$ cat src/rtl/pmcc_pkg.sv
// Shared types and constants for the PMC code loader.
// Optional readback verify is enabled by defining PMCC_CODE_LOADER_VERIFY_EN.
package pmcc_pkg;

  // Size of the PMC code RAM in 32-bit words (10-bit word address space).
  localparam int unsigned PMCC_CODE_WORDS = 1024;

  // Byte enable for a full 32-bit word access.
  localparam logic [3:0] PMCC_BE_FULL = 4'hF;

  typedef enum logic [2:0] {
    StIdle,
    StFetch,
    StWrReq,
    StWrResp,
`ifdef PMCC_CODE_LOADER_VERIFY_EN
    StRdReq,
    StRdResp,
`endif
    StDone
  } pmcc_state_e;

endpackage

$ cat src/rtl/pmcc_code_loader.sv
// PMC code loader: copies a stream of source words into the PMC code RAM over the
// data bus, one outstanding transaction at a time.
// Define PMCC_CODE_LOADER_VERIFY_EN to read back and compare every written word.
module pmcc_code_loader
  import pmcc_pkg::*;
#(
  parameter int unsigned MAX_WORDS = PMCC_CODE_WORDS
) (
  input  logic        clk,
  input  logic        rst,
  input  logic        start,
  input  logic [31:0] base_addr,
  input  logic [10:0] word_count,
  input  logic        src_valid,
  input  logic [31:0] src_data,
  output logic        src_ready,
  output logic        busy,
  output logic        done,
  output logic        err,
  // Initiator side of the code RAM data bus
  output logic        data_bus_req,
  input  logic        data_bus_gnt,
  input  logic        data_bus_rvalid,
  output logic [31:0] data_bus_addr,
  output logic        data_bus_we,
  output logic [3:0]  data_bus_be,
  output logic [31:0] data_bus_wdata,
  input  logic [31:0] data_bus_rdata,
  input  logic        data_bus_err
);

  localparam logic [10:0] MaxWords = 11'(MAX_WORDS);

  pmcc_state_e state_q;
  logic [10:0] count_q;
  logic [10:0] target_q;
  logic [10:0] count_inc;
  logic        last_word;
  logic        start_bad;

  // Progress and request sanity decode
  assign count_inc = count_q + 11'd1;
  assign last_word = (count_inc == target_q);
  assign start_bad = (word_count > MaxWords) || (base_addr[1:0] != 2'b00);

`ifndef PMCC_CODE_LOADER_VERIFY_EN
  // Read data is only consumed by the verify comparator.
  logic unused_rdata;
  assign unused_rdata = ^data_bus_rdata;
`endif

  // Loader FSM; every output is a register updated on state transitions.
  always_ff @(posedge clk) begin
    if (rst) begin
      state_q        <= StIdle;
      count_q        <= 11'd0;
      target_q       <= 11'd0;
      src_ready      <= 1'b0;
      busy           <= 1'b0;
      done           <= 1'b0;
      err            <= 1'b0;
      data_bus_req   <= 1'b0;
      data_bus_addr  <= 32'd0;
      data_bus_we    <= 1'b0;
      data_bus_be    <= 4'h0;
      data_bus_wdata <= 32'd0;
    end else begin
      done <= 1'b0;
      case (state_q)
        StIdle: begin
          // Late responses from an abandoned transaction are ignored here.
          if (start) begin
            if (start_bad) begin
              err <= 1'b1;
            end else if (word_count == 11'd0) begin
              err     <= 1'b0;
              done    <= 1'b1;
              state_q <= StDone;
            end else begin
              err           <= 1'b0;
              busy          <= 1'b1;
              src_ready     <= 1'b1;
              count_q       <= 11'd0;
              target_q      <= word_count;
              data_bus_addr <= base_addr;
              state_q       <= StFetch;
            end
          end
        end
        StFetch: begin
          if (src_valid) begin
            src_ready      <= 1'b0;
            data_bus_req   <= 1'b1;
            data_bus_we    <= 1'b1;
            data_bus_be    <= PMCC_BE_FULL;
            data_bus_wdata <= src_data;
            state_q        <= StWrReq;
          end
        end
        StWrReq: begin
          if (data_bus_gnt) begin
            data_bus_req <= 1'b0;
            state_q      <= StWrResp;
          end
        end
        StWrResp: begin
          if (data_bus_rvalid) begin
            if (data_bus_err) begin
              err     <= 1'b1;
              busy    <= 1'b0;
              state_q <= StIdle;
            end else begin
`ifdef PMCC_CODE_LOADER_VERIFY_EN
              // Read back the same address; wdata keeps the reference word.
              data_bus_req <= 1'b1;
              data_bus_we  <= 1'b0;
              state_q      <= StRdReq;
`else
              data_bus_addr <= data_bus_addr + 32'd4;
              count_q       <= count_inc;
              if (last_word) begin
                busy    <= 1'b0;
                done    <= 1'b1;
                state_q <= StDone;
              end else begin
                src_ready <= 1'b1;
                state_q   <= StFetch;
              end
`endif
            end
          end
        end
`ifdef PMCC_CODE_LOADER_VERIFY_EN
        StRdReq: begin
          if (data_bus_gnt) begin
            data_bus_req <= 1'b0;
            state_q      <= StRdResp;
          end
        end
        StRdResp: begin
          if (data_bus_rvalid) begin
            if (data_bus_err || (data_bus_rdata != data_bus_wdata)) begin
              err     <= 1'b1;
              busy    <= 1'b0;
              state_q <= StIdle;
            end else begin
              data_bus_addr <= data_bus_addr + 32'd4;
              count_q       <= count_inc;
              if (last_word) begin
                busy    <= 1'b0;
                done    <= 1'b1;
                state_q <= StDone;
              end else begin
                src_ready <= 1'b1;
                state_q   <= StFetch;
              end
            end
          end
        end
`endif
        StDone: begin
          state_q <= StIdle;
        end
        default: begin
          state_q <= StIdle;
        end
      endcase
    end
  end

endmodule
$ cat config.mk
export PLATFORM = asap7
export DESIGN_NAME = pmcc_code_loader
export DESIGN_NICKNAME = d
export VERILOG_FILES = /design/src/rtl/pmcc_pkg.sv /design/src/rtl/pmcc_code_loader.sv
export SDC_FILE = /design/constraint.sdc
export NUM_CORES = 1
export LEC_CHECK = 0
export BUFFER_PORTS_ARGS = -buffer_cell BUFx3_ASAP7_75t_R
export CAP_MARGIN = 10
export CORE_MARGIN = 1
export CORE_UTILIZATION = 43
export CORNER = BC
export CTS_CLUSTER_SIZE = 20
export DETAILED_ROUTE_END_ITERATION = 12
export PLACE_DENSITY = 0.66
export SETUP_SLACK_MARGIN = 10.0
export SLEW_MARGIN = 15
export SYNTH_ARGS = -nofsm -noshare
export SYNTH_HDL_FRONTEND = slang
export SYNTH_SLANG_ARGS = --single-unit
$ cat constraint.sdc
# times in ps, capacitances in fF
create_clock -name clk -period 370 [get_ports clk]
set_clock_uncertainty 20 [all_clocks]
set_input_delay 74 -clock clk [delete_from_list [all_inputs] [get_ports clk]]
set_output_delay 74 -clock clk [all_outputs]
set_load 0.5 [all_outputs]
==> flow_summary.yaml, run 1 <==
run_status:
  status: "finished clean"
run:
  max_cap_viol_count: 0
synth:
  netlist_instances: 650
  syn_area_per_cell_um2: 0.1222
  synth_flop_cell: "DFFHQNx1"
  synth_fp_nets: 764
  ys.warnings.count: 1
  yosys_register_bits: 95
  syn_area_um2: 79.46
  seq_area_frac_synth_pct: 34.86
  yosys.cell_types.count: 35
  synthArstFlopShare_pct: 0
pwr:
  p_leak_nw: 60.44
  power_density_mw_per_mm2: 10260
  ir_drop_v: 0.002639
  total_power_mw: 0.9671
grt:
  use_m3_pct: 16.88
  grt_max_degree: 78
  m2_usage_pct: 20.61
  m4_usage_pct: 2.560
  grt_pass1_vias: 6146
  grt-ovfl-total: 0
  grt_pass1_wl_mm: 2.870
  grt_use_total_pct: 8.808
  grt-busiest-layer: "M2"
clocking:
  cts_setup_buffers: 0
  htreeDepth: 3
  cts.sinks: 95
  clock_path_buffers: 2
  cts_buffers: 9
  cts_resized: 0
  cts_hold_buffers: 0
  root_buffer: "BUFx4"
  clkLatencyLatePin_ps: 50
  path_clk_slew_ps: 21
  cts_tree: "built"
drt:
  dr.first_iter.drc_count: 125
  vias: 6338
  drt_wl_total_mm: 1.781
  avgRoutedWirePerCell_um: 2.019
  drcViolationCount: 0
  antenna_left: 0
  drt_pass1_iterations: 3
  viasPerCell: 7.186
min_path:
  worstHoldPathCells: 1
  hold_start: "data_bus_be[0]$_SDFFE_PP0P_"
  holdPathEnd: "data_bus_be[0]$_SDFFE_PP0P_"
  hp-class: "reg2reg"
floorplan:
  io_pins: 188
  fp-row-count: 50
  initial_core_util_pct: 43.43
  die_area_um2: 243.1
  core_um2: 183.0
  die_x_um: 15.59
  die_h_um: 15.59
final_layout:
  n_antenna_cell: 0
  final_common_cell: "BUFx3"
  area_delta_synth_final_pct: 18.61
  mostFrequentLayoutCells: "BUFx3 (165), INVx1 (96), DFFHQNx1 (95), NAND2x1 (61), OA211x2 (49)"
  fillerInstances: 962
  stdcell_area_um2: 94.25
  layout-drive-gt1-share_pct: 37.72
  nets: 891
setup_path:
  reg2reg_depth: 6
  start_kind: "flip-flop"
  endpoint_kind: "flip-flop"
  ff2ff_setup_slack_ps: 64
  cp.arrival_ps: 323
  reg2reg_from: "state_q[1]$_SDFFE_PP0P_"
  r2r_end: "data_bus_addr[24]$_SDFFE_PP0P_"
  cp_data_required_time_ps: 387
  critical_path.max_fanout: 17
  worstSetupPathType: "reg2reg"
placed_design:
  gp_congestion: 0.5730
  numPortBuffers: 155
  place.detailed.hpwl_mm: 1.306
  post_dp_cell_area_um2: 92.60
  place_ws_ps: 32.81
timing:
  period_needed_ps: 305.6
  maxSlewHeadroom_pct: 62.04
  hold_viol: 0
  setup_viol: 0
  slew_violations: 0
  tightest_slew_ps: 121.5
  fin_ws_ps: 64.36
  rsz0062_at_grt: "false"
  min_period_over_period_pct: 82.61
  setup-tns-final_ps: 0
  clock.fmax_ghz: 3.272
## synth_stat cells (3+ instances only)
master	instances	area, um2
OAI21x1	13	1.516
AND2x2	10	0.8748
AOI221x1	5	1.021
AND3x1	20	1.750
OA211x2	49	5.715
BUFx2	40	2.916
AOI21x1	18	2.100
NOR2x1	31	2.712
XOR2x2	4	0.6415
OR2x2	11	0.9623
NOR3x1	5	0.8019
OR5x1	10	1.166
AO22x1	3	0.3937
BUFx3	5	0.4374
OA21x2	19	1.939
OA31x2	4	0.8748
INVx1	96	4.199
AO32x1	22	2.566
AO21x1	46	4.024
AOI211x1	3	0.5249
AND4x1	4	0.4082
BUFx12f	3	0.7873
OR4x1	22	2.245
AND5x1	3	0.3499
XNOR2x2	11	1.764
NAND2x1	61	5.336
DFFHQNx1	95	27.70
OR3x1	27	2.362
## where the power goes
part           leakage (nW)  internal [mW]  total, mW  switching [mW]
Clock                  1.25         0.0823      0.226           0.144
Sequential             15.6          0.438      0.476          0.0379
Combinational          43.6          0.147      0.265           0.118
## logic make-up (layout without fill, tap and decap cells)
family / after synthesis / after routing / share of synthesized area (%)
xor+xnor: 15 / 15 / 3.028
buf+inv: 148 / 280 / 11.16
compound gates: 185 / 185 / 26.57
simple gates: 207 / 207 / 24.39
flops: 95 / 95 / 34.86
## through the flow
step,utilization [%],cells,hold WS [ps]
after floorplan,-,650,15.39
after global placement,50.61,866,16.57
after detailed placement,50.61,866,16.94
after CTS,51.51,882,17.14
after global routing,51.51,882,16.81
final,51.51,882,17.00
## registers in the layout, summed over array words and instances, names as in the netlist
name	flops
data_bus_wdata	32
data_bus_addr	32
err	1
src_ready	1
busy	1
data_bus_req	1
data_bus_be	1
done	1
target_q	11
state_q	3
count_q	11
## worst max-delay path by stage
stage,startpoint,to,slack [ps],cells past startpoint
floorplan,word_count[9],state_q[1]$_SDFFE_PP0P_,69,8
global placement,word_count[9],data_bus_wdata[27]$_SDFFE_PP0P_,34,8
detailed placement,word_count[9],data_bus_wdata[27]$_SDFFE_PP0P_,33,8
CTS,state_q[1]$_SDFFE_PP0P_,data_bus_addr[24]$_SDFFE_PP0P_,66,6
global route,state_q[1]$_SDFFE_PP0P_,data_bus_addr[24]$_SDFFE_PP0P_,53,6
finish,state_q[1]$_SDFFE_PP0P_,data_bus_addr[24]$_SDFFE_PP0P_,64,6
## layout make-up
cell class,count,area (um2),share of cell area (%)
Multi-Input combinational cell,407,42.91,45.53
Clock inverter,5,0.4957,0.5260
Inverter,96,4.199,4.455
Timing Repair Buffer,168,14.87,15.78
Sequential cell,95,27.70,29.39
Clock buffer,11,1.152,1.222
Tap cell,100,2.916,3.094
## metal layers
| layer | part of all wire [%] | vias to the layer above | wire length [um] |
|---|---|---|---|
| M7 | 0 | - | 0 |
| M2 | 40 | 3383 | 715 |
| M1 | - | 2506 | - |
| M6 | 0 | 0 | 0 |
| M5 | 4.0 | 0 | 71 |
| M3 | 46 | 384 | 817 |
| M4 | 9.9 | 65 | 177 |
## critical path: stages, from the launching register on
cell and delay [ps]:
DFFHQNx1 73, NOR2x1 44, NAND2x1 49, BUFx3 40, OR5x1 35, AO21x1 18, AOI21x1 8
No activity file was read; power rests on OpenSTA's default activity.
==> run 2, diff against run 1 <==
- ABC_AREA: default -> 1
- clock period: 370 -> 290 ps (I/O delays scaled with it)
==> run 2 against run 1 <==
Critical path depth up 5. Utilization up 3.4 points. Die area up 3.8%. Final area up 11%. Clock-buffer cell count unchanged. Sequential power up 83%. Total power up 150%. Combinational power rose to 4.3 times the previous value. Synthesized cell count up 5.5%. Clock power up 62%. Sequential share of layout area down 2.9 points. Routed wire length up 2.9%.
==> flow_summary.yaml, run 2 <==
final_layout:
  n_antenna_cell: 0
  layout-drive-gt1-share_pct: 46.95
  nets: 995
  mostFrequentLayoutCells: "BUFx3 (171), INVx1 (114), OA21x2 (112), DFFHQNx1 (95), NAND2x1 (45)"
  fillerInstances: 966
  layoutNonFillerInstCount: 988
  top_regs: "data_bus_addr (32), data_bus_wdata (32)"
  area_delta_synth_final_pct: 26.03
  finish.utilization_pct: 54.88
  final_common_cell: "BUFx3"
synth:
  synth_fp_nets: 800
  synth.top_cell.area_share_pct: 33.42
  syn_area_um2: 82.89
  synth_commonest_cells: "INVx1 (115), OA21x2 (112), DFFHQNx1 (95)"
  ys.warnings.count: 1
  yosys_register_bits: 95
  synth_flop_cell: "DFFHQNx1"
  yosysMostFrequentCell: "INVx1"
  netlist_instances: 686
  synth_area_leaders: "DFFHQNx1 (33%), OA21x2 (14%), INVx1 (6.1%)"
  yosys.cell_types.count: 38
  syn_area_per_cell_um2: 0.1208
  synthArstFlopShare_pct: 0
  yosysTopAreaCell: "DFFHQNx1"
  seq_area_frac_synth_pct: 33.42
clocking:
  root_buffer: "BUFx4"
  clock_path_buffers: 2
  cts_hold_buffers: 43
  cts_buffers: 9
  htreeDepth: 3
  path_clk_slew_ps: 23
  clkLatencyLatePin_ps: 51
  cts_resized: 0
  cts.sinks: 95
  cts_setup_buffers: 0
  cts_tree: "built"
timing:
  clock.fmax_ghz: 3.727
  setup-tns-final_ps: 0
  period_needed_ps: 268.3
  maxSlewHeadroom_pct: 66.11
  min_period_over_period_pct: 92.53
  slew_violations: 0
  rsz0062_at_grt: "false"
  holdWs_ps: 3.134
  setup_viol: 0
  hold_viol: 0
  tightest_slew_ps: 108.4
floorplan:
  io_pins: 188
  core_um2: 190.4
  die_h_um: 15.88
  die_x_um: 15.88
  fp-row-count: 51
  die_area_um2: 252.3
  initial_core_util_pct: 43.54
drt:
  avgRoutedWirePerCell_um: 1.855
  wl_m2_um: 719
  vias: 6360
  antenna_left: 0
  drt_pass1_iterations: 3
  viasPerCell: 6.437
  dr.first_iter.drc_count: 131
  route.m4.wl_um: 159
  highest_layer: "M5"
  drcViolationCount: 0
  dr_wl_m3_um: 865
  drt_wl_total_mm: 1.833
placed_design:
  dp.cells: 928
  place.detailed.hpwl_mm: 1.411
  numPortBuffers: 155
  gp_congestion: 0.5744
min_path:
  hp-class: "in2reg"
setup_path:
  worstSetupPathType: "reg2reg"
  start_kind: "flip-flop"
  cp.arrival_ps: 291
  cp_data_required_time_ps: 313
  endpoint_kind: "flip-flop"
  critical_path.max_fanout: 4
grt:
  grt_pass1_wl_mm: 2.971
  grt_max_degree: 35
  grt_pass1_vias: 6503
  grt_use_total_pct: 9.095
  grt-ovfl-total: 0
pwr:
  p_leak_nw: 69.41
  power_density_mw_per_mm2: 22750
  ir_drop_v: 0.006403
  total_power_mw: 2.376
run_status:
  status: "finished clean"
run:
  max_cap_viol_count: 0
## run 2: cell types whose count changed after synthesis, moves of 11 or more
cell	previous run	this run
BUFx2	40	29
OAI21x1	13	40
AOI21x1	18	42
NAND3x1	1	14
OA211x2	49	2
OR3x1	27	0
OA21x2	19	112
NOR2x1	31	44
AND2x2	10	26
OR2x2	11	0
OR4x1	22	8
INVx1	96	115
NAND2x1	61	45
AO32x1	22	1
## run 2: per-layer routing
| metal | track usage [%] | vias to the layer above |
|---|---|---|
| M1 | - | 2604 |
| M2 | 19.92 | 3353 |
| M3 | 18.25 | 307 |
| M4 | 3.105 | 96 |
| M5 | 3.110 | 0 |
| M6 | 0 | 0 |
| M7 | 0 | - |
## run 2: area by class of cell
| class | instances | area (um2) | area share (%) |
|---|---|---|---|
| multi-input combinational | 434 | 46.61 | 44.62 |
| sequential | 95 | 27.70 | 26.52 |
| timing repair buffer | 222 | 19.19 | 18.37 |
| inverter | 119 | 5.336 | 5.108 |
| tap | 102 | 2.974 | 2.847 |
| clock buffer | 11 | 1.589 | 1.521 |
| clock inverter | 5 | 1.064 | 1.019 |
## run 2: where the power goes
group / leakage (nW) / switching [mW] / internal (mW)
logic: 52.0 / 0.558 / 0.584
clock network: 1.91 / 0.201 / 0.163
registers: 15.5 / 0.114 / 0.756
## run 2: final timing paths
| path | slack, ps | start | end | depth (start not counted) |
|---|---|---|---|---|
| max | 22 | data_bus_addr[2]$_SDFFE_PP0P_ | data_bus_addr[14]$_SDFFE_PP0P_ | 11 |
| min | 3 | base_addr[20] | data_bus_addr[20]$_SDFFE_PP0P_ | 3 |
| max reg2reg | 22 | data_bus_addr[2]$_SDFFE_PP0P_ | data_bus_addr[14]$_SDFFE_PP0P_ | 11 |
| min reg2reg | 17 | src_ready$_SDFFE_PP0P_ | src_ready$_SDFFE_PP0P_ | 1 |
## run 2: cell families (layout without fill, tap and decap cells)
| logic type | after synthesis | after routing | synth area share (%) |
|---|---|---|---|
| DFF | 95 | 95 | 33.42 |
| AOI/OAI and AO/OA | 242 | 242 | 30.92 |
| buffers and inverters | 157 | 357 | 10.34 |
| and+or+nand+nor | 183 | 183 | 23.55 |
| xor gates and xnor gates | 9 | 9 | 1.759 |
## run 2: critical path, stage by stage (launching register included)
cell and delay, ps:
DFFHQNx1 51, NOR2x2 17, NAND2x2 17, NOR2x2 16, NAND2x1 22, NOR2x2 18, NAND2x2 13, NOR2x1 16
NAND2x1 19, XOR2x2 24, OA21x2 17, AOI21x1 8
## run 2: metrics by stage
stage	instance area (um2)	worst slack [ps]
floorplan	82.89	29.66
global placement	98.60	11.70
detailed placement	98.60	10.01
CTS	104.4	23.61
global route	104.5	11.73
finish	104.5	21.67
==> run 3, diff against run 2 <==
- clock period: 290 -> 315 ps (I/O delays scaled with it)
==> run 3 against run 2 <==
Sequential share of layout area increased by 0.56 points. Worst hold slack gained 0.80 ps. Critical endpoint is now data_bus_addr[16]$_SDFFE_PP0P_. Largest power group unchanged. Final area fell by 2.1%. Critical path depth is 1 lower. Total power fell by 11%. Clock-buffer cell count decreased by 2. Die area did not move.
==> flow_summary.yaml, run 3 (synthesis gave the netlist of run 2 again) <==
floorplan:
  fp-row-count: 51
  initial_core_util_pct: 43.54
  die_h_um: 15.88
  core_um2: 190.4
  io_pins: 188
  die_x_um: 15.88
  die_area_um2: 252.3
setup_path:
  endpoint_kind: "flip-flop"
  cp_top_family: "simple AND/OR/NAND/NOR gates"
  crit_chain: "INVx4 -> AND3x1 -> AOI22x1 -> OA21x2 -> NAND2x2 -> NOR2x2 -> BUFx6f -> OA21x2 -> OAI21x1 -> AND2x2"
  worstSetupPathType: "reg2reg"
  critical_path.max_fanout: 14
  slowest_delay_ps: 56
  cp_data_required_time_ps: 338
  cp.arrival_ps: 302
  start_kind: "flip-flop"
  critical_path_buf_inv_count: 2
  crit_path_top_delay_cell: "DFFHQNx1"
  crit_top_cell: "OA21x2"
drt:
  drcViolationCount: 0
  vias: 6272
  avgRoutedWirePerCell_um: 1.894
  antenna_left: 0
  viasPerCell: 6.513
  drt_wl_total_mm: 1.824
  dr.first_iter.drc_count: 89
  drt_pass1_iterations: 4
final_layout:
  fillerInstances: 1013
  mostFrequentLayoutCells: "BUFx3 (171), INVx1 (114), OA21x2 (112), DFFHQNx1 (95), NAND2x1 (45)"
  regArea_um2: 27.70
  layout-drive-gt1-share_pct: 45.41
  nets: 970
  multiInputGateArea_um2: 46.61
  final_common_cell: "BUFx3"
  layoutNonFillerInstCount: 963
  area_delta_synth_final_pct: 23.41
  top_regs: "data_bus_addr (32), data_bus_wdata (32)"
  n_antenna_cell: 0
  stdcell_area_um2: 102.3
grt:
  grt-ovfl-total: 0
  grt_pass1_vias: 6159
  grt_use_total_pct: 8.948
  grt_pass1_wl_mm: 2.893
  grt_max_degree: 35
placed_design:
  gp_congestion: 0.5700
  numPortBuffers: 155
  post_dp_cell_area_um2: 98.17
  place.detailed.hpwl_mm: 1.417
  dp.cells: 925
run_status:
  status: "finished clean"
pwr:
  p_clk_share_pct: 13.0
  ir_drop_v: 0.004259
  power_switching_mw: 0.8026
  switching_share_pct: 37.75
  combPwrFrac_pct: 49.3
  total_power_mw: 2.126
  seqPwrFrac_pct: 37.7
  power_density_mw_per_mm2: 20780
  p_leak_nw: 67.10
  p_int_mw: 1.323
clocking:
  cts.sinks: 95
  clkLatencyLatePin_ps: 50
  htreeDepth: 3
  cts_buffers: 9
  cts_setup_buffers: 0
  path_clk_slew_ps: 24
  cts_tree: "built"
  root_buffer: "BUFx4"
  clock_path_buffers: 2
  cts_hold_buffers: 0
  cts_resized: 0
timing:
  setup-tns-final_ps: 0
  maxSlewHeadroom_pct: 73.06
  slew_violations: 0
  setup_viol: 0
  tightest_slew_ps: 86.22
  hold_viol: 0
  rsz0062_at_grt: "false"
  period_needed_ps: 278.8
  min_period_over_period_pct: 88.52
  clock.fmax_ghz: 3.586
  holdWs_ps: 3.938
min_path:
  hp-class: "in2reg"
run:
  max_cap_viol_count: 0
## run 3: cell count changes in the layout (fill, tap and decap cells not counted)
cell,previous run,this run
BUFx2,44,22
INVx5,1,0
INVx3,0,2
BUFx6f,7,4
INVx8,1,0
CKINVDCx5p33,0,2
BUFx12,1,0
BUFx24,1,0
## run 3: per-layer routing
layer	GRT usage, %	wire [um]	up-vias
M7	0	0	-
M6	0	0	0
M5	3.751	97	0
M4	2.741	162	95
M3	17.33	866	335
M2	20.01	698	3289
M1	-	-	2553
## run 3: power groups by stage
| stage | sequential [mW] | combinational [mW] | clock [mW] |
|---|---|---|---|
| 4_1_cts | 0.802 | 1.05 | 0.281 |
| 5_1_grt | 0.811 | 1.10 | 0.294 |
| 3_3_place_gp | 0.821 | 1.04 | 0 |
| 2_1_floorplan | 0.812 | 0.778 | 0 |
| 6_report | 0.801 | 1.05 | 0.277 |
| 3_5_place_dp | 0.823 | 1.05 | 0 |
## run 3: path summary, 6_finish.rpt
path	start	endpoint	slack (ps)	depth (start not counted)
max	state_q[0]$_SDFFE_PP0P_	data_bus_addr[16]$_SDFFE_PP0P_	36	10
max reg2reg	state_q[0]$_SDFFE_PP0P_	data_bus_addr[16]$_SDFFE_PP0P_	36	10
min reg2reg	src_ready$_SDFFE_PP0P_	src_ready$_SDFFE_PP0P_	17	1
min	src_data[15]	data_bus_wdata[15]$_SDFFE_PP0P_	4	2
## run 3: metrics by stage
| stage | util [%] | setup WS [ps] |
|---|---|---|
| 3_3_place_gp | 51.57 | 22.02 |
| 4_1_cts | 52.90 | 38.44 |
| 6_report | 53.74 | 36.16 |
| 5_1_grt | 53.74 | 31.14 |
| 2_1_floorplan | - | 54.66 |
| 3_5_place_dp | 51.57 | 21.54 |
## run 3: final cells by class
class | count | area share [%]
multi-input cells | 434 | 45.57
well taps | 102 | 2.908
flip-flops and latches | 95 | 27.08
inverters | 119 | 5.217
repair buffers | 197 | 16.76
clock inverters | 7 | 1.568
clock buffers | 9 | 0.8980
